<file path="config.mk">
export PLATFORM = ihp-sg13g2
export DESIGN_NAME = load_store_unit
export DESIGN_NICKNAME = d
export VERILOG_FILES = /design/src/rtl/load_store_unit.sv
export SDC_FILE = /design/constraint.sdc
export NUM_CORES = 1
export LEC_CHECK = 0
export ABC_AREA = 1
export BUFFER_PORTS_ARGS = -buffer_cell sg13g2_buf_4
export CELL_PAD_IN_SITES_DETAIL_PLACEMENT = 0
export CELL_PAD_IN_SITES_GLOBAL_PLACEMENT = 1
export CORE_MARGIN = 22
export CORE_UTILIZATION = 40
export DETAILED_ROUTE_END_ITERATION = 7
export PLACE_DENSITY_LB_ADDON = 0.1
export SETUP_SLACK_MARGIN = 0.4
export SLEW_MARGIN = 5
export SYNTH_ARGS = -nofsm -noshare
export SYNTH_HDL_FRONTEND = slang
export SYNTH_SLANG_ARGS = --single-unit
</file>
<file path="constraint.sdc">
create_clock -name clk -period 2 [get_ports clk]
set_clock_uncertainty 0.1 [all_clocks]
set_input_delay 0.3 -clock clk [delete_from_list [all_inputs] [get_ports clk]]
set_output_delay 0.3 -clock clk [all_outputs]
set_load 0.02 [all_outputs]
</file>
<file path="src/rtl/load_store_unit.sv">
// load_store_unit: byte/half/word load-store with read-modify-write sub-word stores.
// Define LSU_MISALIGN_TRAP_EN to trap misaligned requests; otherwise low address bits are ignored.
module load_store_unit (
    input  logic        clk,
    input  logic        rst_n,
    input  logic        req_valid,
    output logic        req_ready,
    input  logic        req_write,
    input  logic [1:0]  req_size,
    input  logic        req_signed,
    input  logic [31:0] req_addr,
    input  logic [31:0] req_wdata,
    output logic        resp_valid,
    output logic [31:0] resp_rdata,
    output logic        resp_error,
    output logic        mem_write,
    output logic [31:0] mem_address,
    output logic [31:0] mem_write_data,
    input  logic [31:0] mem_read_data
);
    typedef enum logic [1:0] {IDLE, ACCESS, MERGE, RESP} state_t;
    state_t state, state_next;
    logic        wr, sgn, hs, mis, word, half;
    logic [1:0]  size;
    logic [4:0]  shamt;
    logic [15:0] lane;
    logic [31:0] addr, wdata, old_word, load_data, mask, merged;

    assign hs = req_valid && req_ready;
`ifdef LSU_MISALIGN_TRAP_EN
    assign mis = (req_size == 2'b01 && req_addr[0]) || (req_size[1] && req_addr[1:0] != 2'b00);
`else
    assign mis = 1'b0;
`endif
    assign word  = size[1];
    assign half  = size == 2'b01;
    assign shamt = half ? {addr[1], 4'b0000} : {addr[1:0], 3'b000};
    assign lane  = 16'(mem_read_data >> shamt);
    assign load_data = word ? mem_read_data
                     : half ? {{16{sgn & lane[15]}}, lane}
                     : {{24{sgn & lane[7]}}, lane[7:0]};
    assign mask   = (half ? 32'h0000_ffff : 32'h0000_00ff) << shamt;
    assign merged = (old_word & ~mask) | ((half ? {2{wdata[15:0]}} : {4{wdata[7:0]}}) & mask);

    // memory side decodes only from registered state and the latched request
    assign req_ready      = state == IDLE;
    assign resp_valid     = state == RESP;
    assign mem_address    = {addr[31:2], 2'b00};
    assign mem_write      = state == MERGE || (state == ACCESS && wr && word);
    assign mem_write_data = state == MERGE ? merged : wdata;

    always_comb begin
        state_next = state;
        case (state)
            IDLE:   state_next = hs ? (mis ? RESP : ACCESS) : IDLE;
            ACCESS: state_next = (wr && !word) ? MERGE : RESP;
            MERGE:  state_next = RESP;
            RESP:   state_next = IDLE;
        endcase
    end

    always_ff @(posedge clk or negedge rst_n) begin
        if (!rst_n) begin
            state      <= IDLE;
            wr         <= 1'b0;
            size       <= 2'b00;
            sgn        <= 1'b0;
            addr       <= '0;
            wdata      <= '0;
            old_word   <= '0;
            resp_rdata <= '0;
            resp_error <= 1'b0;
        end else begin
            state <= state_next;
            if (hs) begin
                wr         <= req_write;
                size       <= req_size;
                sgn        <= req_signed;
                addr       <= req_addr;
                wdata      <= req_wdata;
                resp_error <= mis;
                if (mis)
                    resp_rdata <= '0;
            end
            if (state == ACCESS) begin
                old_word <= mem_read_data;
                if (!wr)
                    resp_rdata <= load_data;
            end
        end
    end
endmodule

</file>
==> metrics.txt, run 1 <==
CP delay by family, top=buffers and inverters; fin area=17500 um^2; Syn. warnings=1; Worst-path clk slew=0.02 ns; CTS tree=done; crit-path cells=inv_4 > nand2_2 > buf_1 > buf_1 > buf_1 > buf_1 > buf_1 > buf_1 > buf_1 > buf_2 > buf_8 > nand2_2 > a21oi_2 > nand3_1 > nand2_2 > nand2_2 > buf_8 > a21oi_2; top post-synthesis cells by area=dfrbpq_1 (55%), mux2_1 (9.7%), a21oi_1 (7.2%); root buffer cell=buf_8; P_leak=897 nW; Crit path buffers/inverters=11; Slowest Stage Delay on Critical Path=0.19 ns; IO Pins=203; Initial Util=0.405; Die ar.=46600 um^2; drt via density=5.77; Max Cap Viol=0; post-layout min period=1.78 ns; global-route wire length before repair=47500 um; routed vias=5883; worst endpoint required time=2.14 ns; area leader, netlist=dfrbpq_1; DRT Pass-1 Iters=4; critical path endpoint category=register; Worst Tran Pin Value=0.231 ns; CTS buffer count=49; cells after synthesis=690; HP Class=input pin to register; Final #Nets=1118; Routed wire per std cell=31.6 um; Detailed Route Iter0 Violations=251; PortBufs=199; standard-cell rows=45; area grow syn2layout=48.2%; CP max stage cell=dfrbpq_2; flops & latches, synth=134; post-synth cell types=25; vias in the first global route=6336; core box area=29200 um^2; dpl ws=0.266 ns; clock sink total=134; unrepaired setup endpoints after global routing=yes; Die W=216 um; final setup violation count=0; Pwr Density=877 nW/um^2; sequential fraction of the synthesis area=0.555; critical path's most frequent cell=buf_1; drt total wl=32200 um; H-tree depth=5; Max transition margin=0.908; PnR worst setup slack=0.216 ns; critical path class=register to register; Synth top area share=0.555; Hold Vio Cnt, Final=0; Placed Area=14800 um^2; setup TNS=0 ns; antenna cells=0; Die H=216 um; Tot Pwr=15.4 mW; gr usage total=0.0931; GR Overflow Total=0; critical path arrival=1.93 ns; period utilization=0.892; worst-skew pair later-pin latency=0.36 ns; maximum VDD drop=11600 uV; RePlAce Congestion=0.558; maximum root-to-sink buffer count=3; sequential standard cell area=6570 um^2; hpwl dp=25300 um; initial antenna violation count=0; ratio of cells with drive above 1 in the final layout=0.339; worst-path fanout max=8; failing checks=fanout limit; startpoint types=register; Filler Cells Inserted=1510; Slew Limit Fails=0; Well Taps=0; f_max=561 MHz; syn_area_per_cell=17.1 um^2; largest net degree at the start of global routing=17; Mapped Area=11800 um^2; status=complete, but fails checks; max-fanout violation count=1; final core utilization=0.600; # DRC=0; area occupied by multi-input gates=4470 um^2; post-route ant nets=0
## through the flow
| step | hold WS (ns) | std cells |
|---|---|---|
| after floorplan | 0.168 | 692 |
| after global placement | 0.181 | 900 |
| after detailed placement | 0.183 | 900 |
| after CTS | 0.000376 | 1003 |
| after global routing | 0.0000736 | 1019 |
| final | 0.0218 | 1019 |
## worst min-delay path: stages
cell and delay [ns]:
buf_4 0.06, nor2_1 0.06, a21oi_1 0.04
## power by group
part,switching [mW],internal [mW]
Sequential,0.537,5.47
Combinational,3.04,2.97
Clock,0.977,2.38
Total,4.55,10.8
## state kept, by name, summed over array words and instances, names as in the netlist
name,cells
addr,32
old_word,32
resp_rdata,32
wdata,32
size,2
state,2
sgn,1
wr,1
## layout by cell type, fill, tap and decap left out
cell type      synthesis  routed
a21oi_1               94      76
a22oi_1               13      13
nand3_1                7       7
nor2_1                50      42
a221oi_1               4       4
inv_1                 60      61
o21ai_1               72      72
dfrbpq_2               0       3
nor3_1                 1       1
a21oi_2               10      28
nand2_1               78      72
mux2_2                 0       1
inv_2                  1       5
buf_4                  1     193
a21o_1                16      16
dfrbpq_1             134     131
nor2b_1                1       1
mux2_1                63      62
nor2b_2                1       1
buf_8                  3      59
buf_16                 0      16
dlygate4sd3_1          0      23
nand2_2                5      11
buf_1                 69      89
tielo                  1       3
nor2_2                 3      11
buf_2                  1      15
nand3b_1               1       1
inv_4                  1       2
## metal layers
| layer | track usage | wire length [um] |
|---|---|---|
| Metal2 | 0.222 | 15900 |
| Metal3 | 0.157 | 15600 |
| Metal4 | 0.000387 | 757 |
| Metal5 | 0 | 0 |
## area by class of cell
cell class | count | share of cell area
inverter | 62 | 0.0204
clock buffer | 49 | 0.0858
timing repair buffer | 346 | 0.261
sequential | 134 | 0.375
clock inverter | 6 | 0.00186
tie | 3 | 0.00124
multi-input combinational | 419 | 0.255
## worst paths after layout
check | startpoint | to | slack (ns) | cells after the start
max in group asynchronous | rst_n | old_word[20]$_DFFE_PN0P_ | 1.20 | 3
min | req_wdata[15] | wdata[15]$_DFFE_PN0P_ | 0.02 | 3
min reg2reg | wdata[18]$_DFFE_PN0P_ | wdata[18]$_DFFE_PN0P_ | 0.19 | 2
max | size[1]$_DFFE_PN0P_ | resp_rdata[20]$_DFFE_PN0P_ | 0.22 | 18
max reg2reg | size[1]$_DFFE_PN0P_ | resp_rdata[20]$_DFFE_PN0P_ | 0.22 | 18
min in group asynchronous | rst_n | old_word[5]$_DFFE_PN0P_ | 0.06 | 1
## cell usage after synthesis
cell,n
o21ai_1,72
buf_8,3
a21oi_1,94
nand3b_1,1
nor2b_1,1
buf_2,1
nand2_2,5
buf_1,69
nand2_1,78
inv_4,1
nor2b_2,1
a21oi_2,10
nor2_1,50
tielo,1
inv_1,60
mux2_1,63
nor3_1,1
a22oi_1,13
a221oi_1,4
inv_2,1
dfrbpq_1,134
nor2_2,3
nand3_1,7
a21o_1,16
buf_4,1
## cells by family after synthesis
family                 count (synthesis)  synth area share
flip-flops                           134             0.555
AND/OR/NAND/NOR                      147            0.0949
buffers and inverters                136            0.0794
AO/OA/AOI/OAI                        209             0.174
multiplexers                          63            0.0966
other                                  1          0.000613
## what timing repair did
action / CTS / global route
hold endpoints to repair: 8 / 15
hold buffers: 8 / 15
resized for setup: 69 / 31
pin swaps: 25 / 18
setup buffers: 40 / 1
setup endpoints to repair: 48 / 64
Note: power is estimated with default switching activity, not from simulation.
==> inputs of run 2 (changes only) <==
--- a/constraint.sdc
+++ b/constraint.sdc
@@ -4,2 +4,2 @@
 set_output_delay 0.3 -clock clk [all_outputs]
-set_load 0.02 [all_outputs]
+set_load 0.1 [all_outputs]
==> run 2 against run 1 <==
Effect of this change:
- the run still ends with fanout limit unresolved
- die area unchanged
- worst setup slack got worse by 0.075 ns
- routed wire length rose by 2.6%
==> metrics.txt, run 2 (synthesis gave the netlist of run 1 again) <==
Well Taps=0; unrepaired setup endpoints after global routing=yes; max-fanout violation count=1; R2R depth=18; startpoint types=register; # DRC=0; Routed Metal4 length=688 um; Hold Vio Cnt, Final=0; Pwr Density=1080 nW/um^2; CTS tree=done; largest net degree at the start of global routing=17; final setup violation count=0; Routed wire per std cell=32.1 um; Die ar.=46600 um^2; CP max stage cell=dfrbpq_2; area grow syn2layout=52.9%; Initial Util=0.405; commonest cells after routing, fill and taps aside=buf_4 (168), dfrbpq_1 (130), buf_1 (87), buf_8 (79), o21ai_1 (72); global-route wire length before repair=47600 um; worst endpoint required time=1.60 ns; gr usage total=0.0930; IO Pins=203; sequential standard cell area=6570 um^2; DRT Pass-1 Iters=4; WL Metal3=15700 um; worst-skew pair later-pin latency=0.37 ns; failing checks=fanout limit; Final #Nets=1127; HP Class=input pin to register; Worst Tran Pin Value=0.261 ns; critical path arrival=1.46 ns; Filler Cells Inserted=1473; Worst Hold Path EP=wdata[22]$_DFFE_PN0P_; Slowest Stage Delay on Critical Path=0.22 ns; routed vias=5982; ratio of cells with drive above 1 in the final layout=0.361; crit-path cells=inv_8 > nand2_2 > buf_2 > a21oi_2 > buf_8 > buf_1 > o21ai_1 > a21oi_2 > a21o_2 > buf_8; drt total wl=33100 um; Slew Limit Fails=0; hold depth=3; hold path start=req_wdata[22]; vias in the first global route=6399; Max transition margin=0.896; DRT Metal2 WL=16700 um; PortBufs=199; RePlAce Congestion=0.561; GR Overflow Total=0; maximum root-to-sink buffer count=3; Die W=216 um; commonest non-fill, non-tap cell in the layout=buf_4; critical path class=register to primary output; DR top layer=Metal5; Worst-path clk slew=0.02 ns; area occupied by multi-input gates=4540 um^2; setup TNS=0 ns; reg2reg start=size[1]$_DFFE_PN0P_; Max Cap Viol=0; post-layout min period=1.86 ns; worst-path fanout max=8; PnR worst setup slack=0.141 ns; status=complete, but fails checks; period utilization=0.930; clock sink total=134; root buffer cell=buf_8; Die H=216 um; critical path endpoint category=primary output; core box area=29200 um^2; P_leak=878 nW; drt via density=5.81; hpwl dp=25500 um; H-tree depth=5; RR Endpoint=resp_rdata[20]$_DFFE_PN0P_; post-route ant nets=0; Detailed Route Iter0 Violations=309; maximum VDD drop=23000 uV; standard-cell rows=45; initial antenna violation count=0; CTS buffer count=49; reg2reg setup slack=0.24 ns; antenna cells=0; dpl ws=0.215 ns; f_max=538 MHz
-- run 2: changes by cell type in the layout (fill, tap and decap cells not counted), sizes merged --
cell,before,now
buf,372,376
dlygate4sd3,23,29
-- run 2: critical path, delay by kind of cell, from the launching register on --
family                 cells  cell delay, ns
flip-flops                 1            0.22
AO/OA/AOI/OAI              4            0.41
AND/OR/NAND/NOR            1            0.06
buffers and inverters      5            0.41
-- run 2: metrics by stage --
stage | util | instances | hold WS, ns | cell area, um^2 | total power, mW
finish | 0.619 | 1029 | 0.0186 | 18100 | 19.6
global route | 0.619 | 1029 | 0.000908 | 18100 | 20.4
CTS | 0.596 | 990 | 0.000133 | 17400 | 19.4
detailed placement | 0.508 | 900 | 0.184 | 14800 | 14.7
global placement | 0.508 | 900 | 0.178 | 14800 | 14.7
floorplan | - | 692 | 0.168 | 12000 | 12.3
-- run 2: worst max path at each step --
stage	start	to
after global routing	size[1]$_DFFE_PN0P_	mem_write_data[10]
final	size[1]$_DFFE_PN0P_	mem_write_data[27]
after floorplan	size[1]$_DFFE_PN0P_	mem_write_data[2]
after CTS	size[1]$_DFFE_PN0P_	mem_write_data[14]
after detailed placement	size[1]$_DFFE_PN0P_	mem_write_data[21]
after global placement	size[1]$_DFFE_PN0P_	mem_write_data[21]
-- run 2: area by class of cell --
| cell class | count | area share |
|---|---|---|
| Multi-Input combinational cell | 419 | 0.251 |
| Sequential cell | 134 | 0.363 |
| Tie cell | 3 | 0.00120 |
| Timing Repair Buffer | 355 | 0.279 |
| Clock inverter | 6 | 0.00181 |
| Inverter | 62 | 0.0208 |
| Clock buffer | 50 | 0.0836 |
-- run 2: metal layers --
metal,track usage,vias to the layer above
Metal2,0.219,2799
Metal3,0.160,116
Metal1,-,3065
Metal4,0.000194,2
Metal5,0,-
-- run 2: timing repair --
item / in CTS / in global routing
gates resized for setup: 108 / 22
pin swaps: 24 / 11
setup buffers: 31 / 13
endpoints found under the setup margin: 48 / 57
hold buffers: 3 / 26
hold endpoints to repair: 3 / 26
-- run 2: power by group --
part / switching, mW / total (mW) / internal [mW]
Sequential: 0.551 / 6.02 / 5.47
Combinational: 6.53 / 10.2 / 3.64
Clock: 1.00 / 3.38 / 2.38
==> inputs of run 3 (changes only) <==
PLACE_DENSITY_LB_ADDON = 0.3   (was 0.1)
==> run 3 against run 2 <==
Effect of this change:
- the run still ends with fanout limit unresolved
- clock power barely moved
- routed wire length up 0.34%
- cell area is 1.5% higher
- non-clock buffer count grew 23
- global-route usage is essentially flat
- fmax grew 1.2%
- cell count increased by 2.2%
- sequential share of layout area shrank 0.52 points
- largest power group unchanged
==> metrics.txt, run 3 (synthesis gave the netlist of run 1 again) <==
reg2reg start=size[1]$_DFFE_PN0P_; sw power=8.06 mW; standard-cell rows=45; HP Class=input pin to register; Crit path buffers/inverters=4; # DRC=0; Die H=216 um; Pwr Density=1070 nW/um^2; global-route wire length before repair=47700 um; core box area=29200 um^2; Routed wire per std cell=31.5 um; Worst-path clk slew=0.02 ns; CP delay by family, top=buffers and inverters; unrepaired setup endpoints after global routing=yes; commonest cells after routing, fill and taps aside=buf_4 (170), dfrbpq_1 (129), buf_1 (99), a21oi_1 (75), o21ai_1 (72); largest net degree at the start of global routing=17; Switching Share=0.412; placed insts=909; worst-path fanout max=5; Routed Metal4 length=1130 um; RePlAce Congestion=0.565; setup TNS=0 ns; commonest non-fill, non-tap cell in the layout=buf_4; H-tree depth=5; Non-Filler Instances=1052; f_max=545 MHz; Hold Vio Cnt, Final=0; initial antenna violation count=0; hold path start=req_wdata[11]; P_leak=869 nW; power share of the clock group=0.171; drt via density=5.84; Well Taps=0; hpwl dp=25500 um; Tot Pwr=19.6 mW; CP max stage cell=dfrbpq_2; drt total wl=33200 um; crit-path cells=buf_2 > nor2_2 > nor2_2 > nor2_2 > buf_1 > buf_2 > nand2_2 > a22oi_1 > buf_8; post-route ant nets=0; GR Overflow Total=0; final setup violation count=0; period utilization=0.918; DRT Metal2 WL=17000 um; CTS tree=done; post-layout min period=1.84 ns; Detailed Route Iter0 Violations=260; routed vias=6139; critical path class=register to primary output; vias in the first global route=6370; critical path endpoint category=primary output; hold depth=2; worst-skew pair later-pin latency=0.38 ns; Seq pwr share=0.308; Initial Util=0.405; gr usage total=0.0930; Logic pwr share=0.521; DRT Pass-1 Iters=4; clock sink total=134; CTS buffer count=49; critical path depth in cells=9; Slew Limit Fails=0; Critical Path Source=size[1]$_DFFE_PN0P_; Max transition margin=0.902; critical path's most frequent cell=nor2_2; Max Cap Viol=0; maximum root-to-sink buffer count=3; R2R depth=15; Die ar.=46600 um^2; root buffer cell=buf_8; Cell Int Power=11.5 mW; Die W=216 um; max-fanout violation count=1; antenna cells=0; IO Pins=203; status=complete, but fails checks; worst endpoint required time=1.60 ns; PortBufs=199; maximum VDD drop=20600 uV; Slowest Stage Delay on Critical Path=0.21 ns; critical path arrival=1.44 ns; ratio of cells with drive above 1 in the final layout=0.343; Worst Tran Pin Value=0.246 ns; Final #Nets=1150; WL Metal3=15000 um; area grow syn2layout=55.2%; startpoint types=register; failing checks=fanout limit
run 3: power by group through the flow:
stage | sequential [mW] | clock [mW] | combinational, mW
6_report | 6.03 | 3.35 | 10.2
5_1_grt | 6.13 | 3.51 | 10.7
4_1_cts | 6.02 | 3.37 | 10.0
3_5_place_dp | 6.02 | 0 | 8.73
3_3_place_gp | 5.99 | 0 | 8.65
2_1_floorplan | 6.87 | 0 | 5.47
run 3: final timing paths:
check	slack, ns	end
setup / recovery	0.16	mem_write_data[20]
hold / removal	0.03	wdata[11]$_DFFE_PN0P_
min in group asynchronous	0.17	old_word[8]$_DFFE_PN0P_
max in group asynchronous	1.20	addr[4]$_DFFE_PN0P_
hold reg to reg	0.19	wdata[18]$_DFFE_PN0P_
setup reg to reg	0.40	resp_rdata[25]$_DFFE_PN0P_
run 3: worst reg2reg max path, stage delays in order, from the launching register on:
cell	delay, ns
dfrbpq_2	0.21
buf_2	0.09
nor2_2	0.06
nor2_2	0.04
nor2_2	0.14
buf_2	0.13
buf_1	0.07
buf_1	0.06
buf_2	0.09
nand2_1	0.05
nand3_1	0.04
nand2_1	0.06
nand2_2	0.05
nand2_2	0.08
buf_4	0.13
a21oi_2	0.07
run 3: layout make-up:
type / count / area, um^2
Tie cell: 3 / 21.8
Inverter: 62 / 379
Multi-Input combinational cell: 419 / 4500
Fill cell: 1420 / 10900
Timing Repair Buffer: 378 / 5350
Clock inverter: 6 / 32.7
Sequential cell: 134 / 6570
Clock buffer: 50 / 1510
run 3: metrics by stage:
step / util / setup slack, ns / area [um^2] / hold slack, ns
floorplan: - / 0.147 / 12000 / 0.168
global placement: 0.510 / 0.355 / 14900 / 0.179
detailed placement: 0.510 / 0.345 / 14900 / 0.185
CTS: 0.605 / 0.185 / 17700 / 0.000526
global route: 0.628 / 0.0382 / 18400 / -0.00201
finish: 0.628 / 0.164 / 18400 / 0.0279
run 3: what timing repair did:
item | CTS | global route
setup buffers | 33 | 9
hold buffers | 14 | 31
pin swaps | 20 | 15
endpoints found under the hold margin | 14 | 31
gates resized for setup | 110 | 17
setup endpoints to repair | 47 | 59
run 3: routing by layer:
metal   track usage  share of wire  vias to the layer above
Metal1            -              -                     3124
Metal2        0.227           0.51                     2835
Metal3        0.151           0.45                      180
Metal4      0.00271          0.034                        0
Metal5            0              0                        -
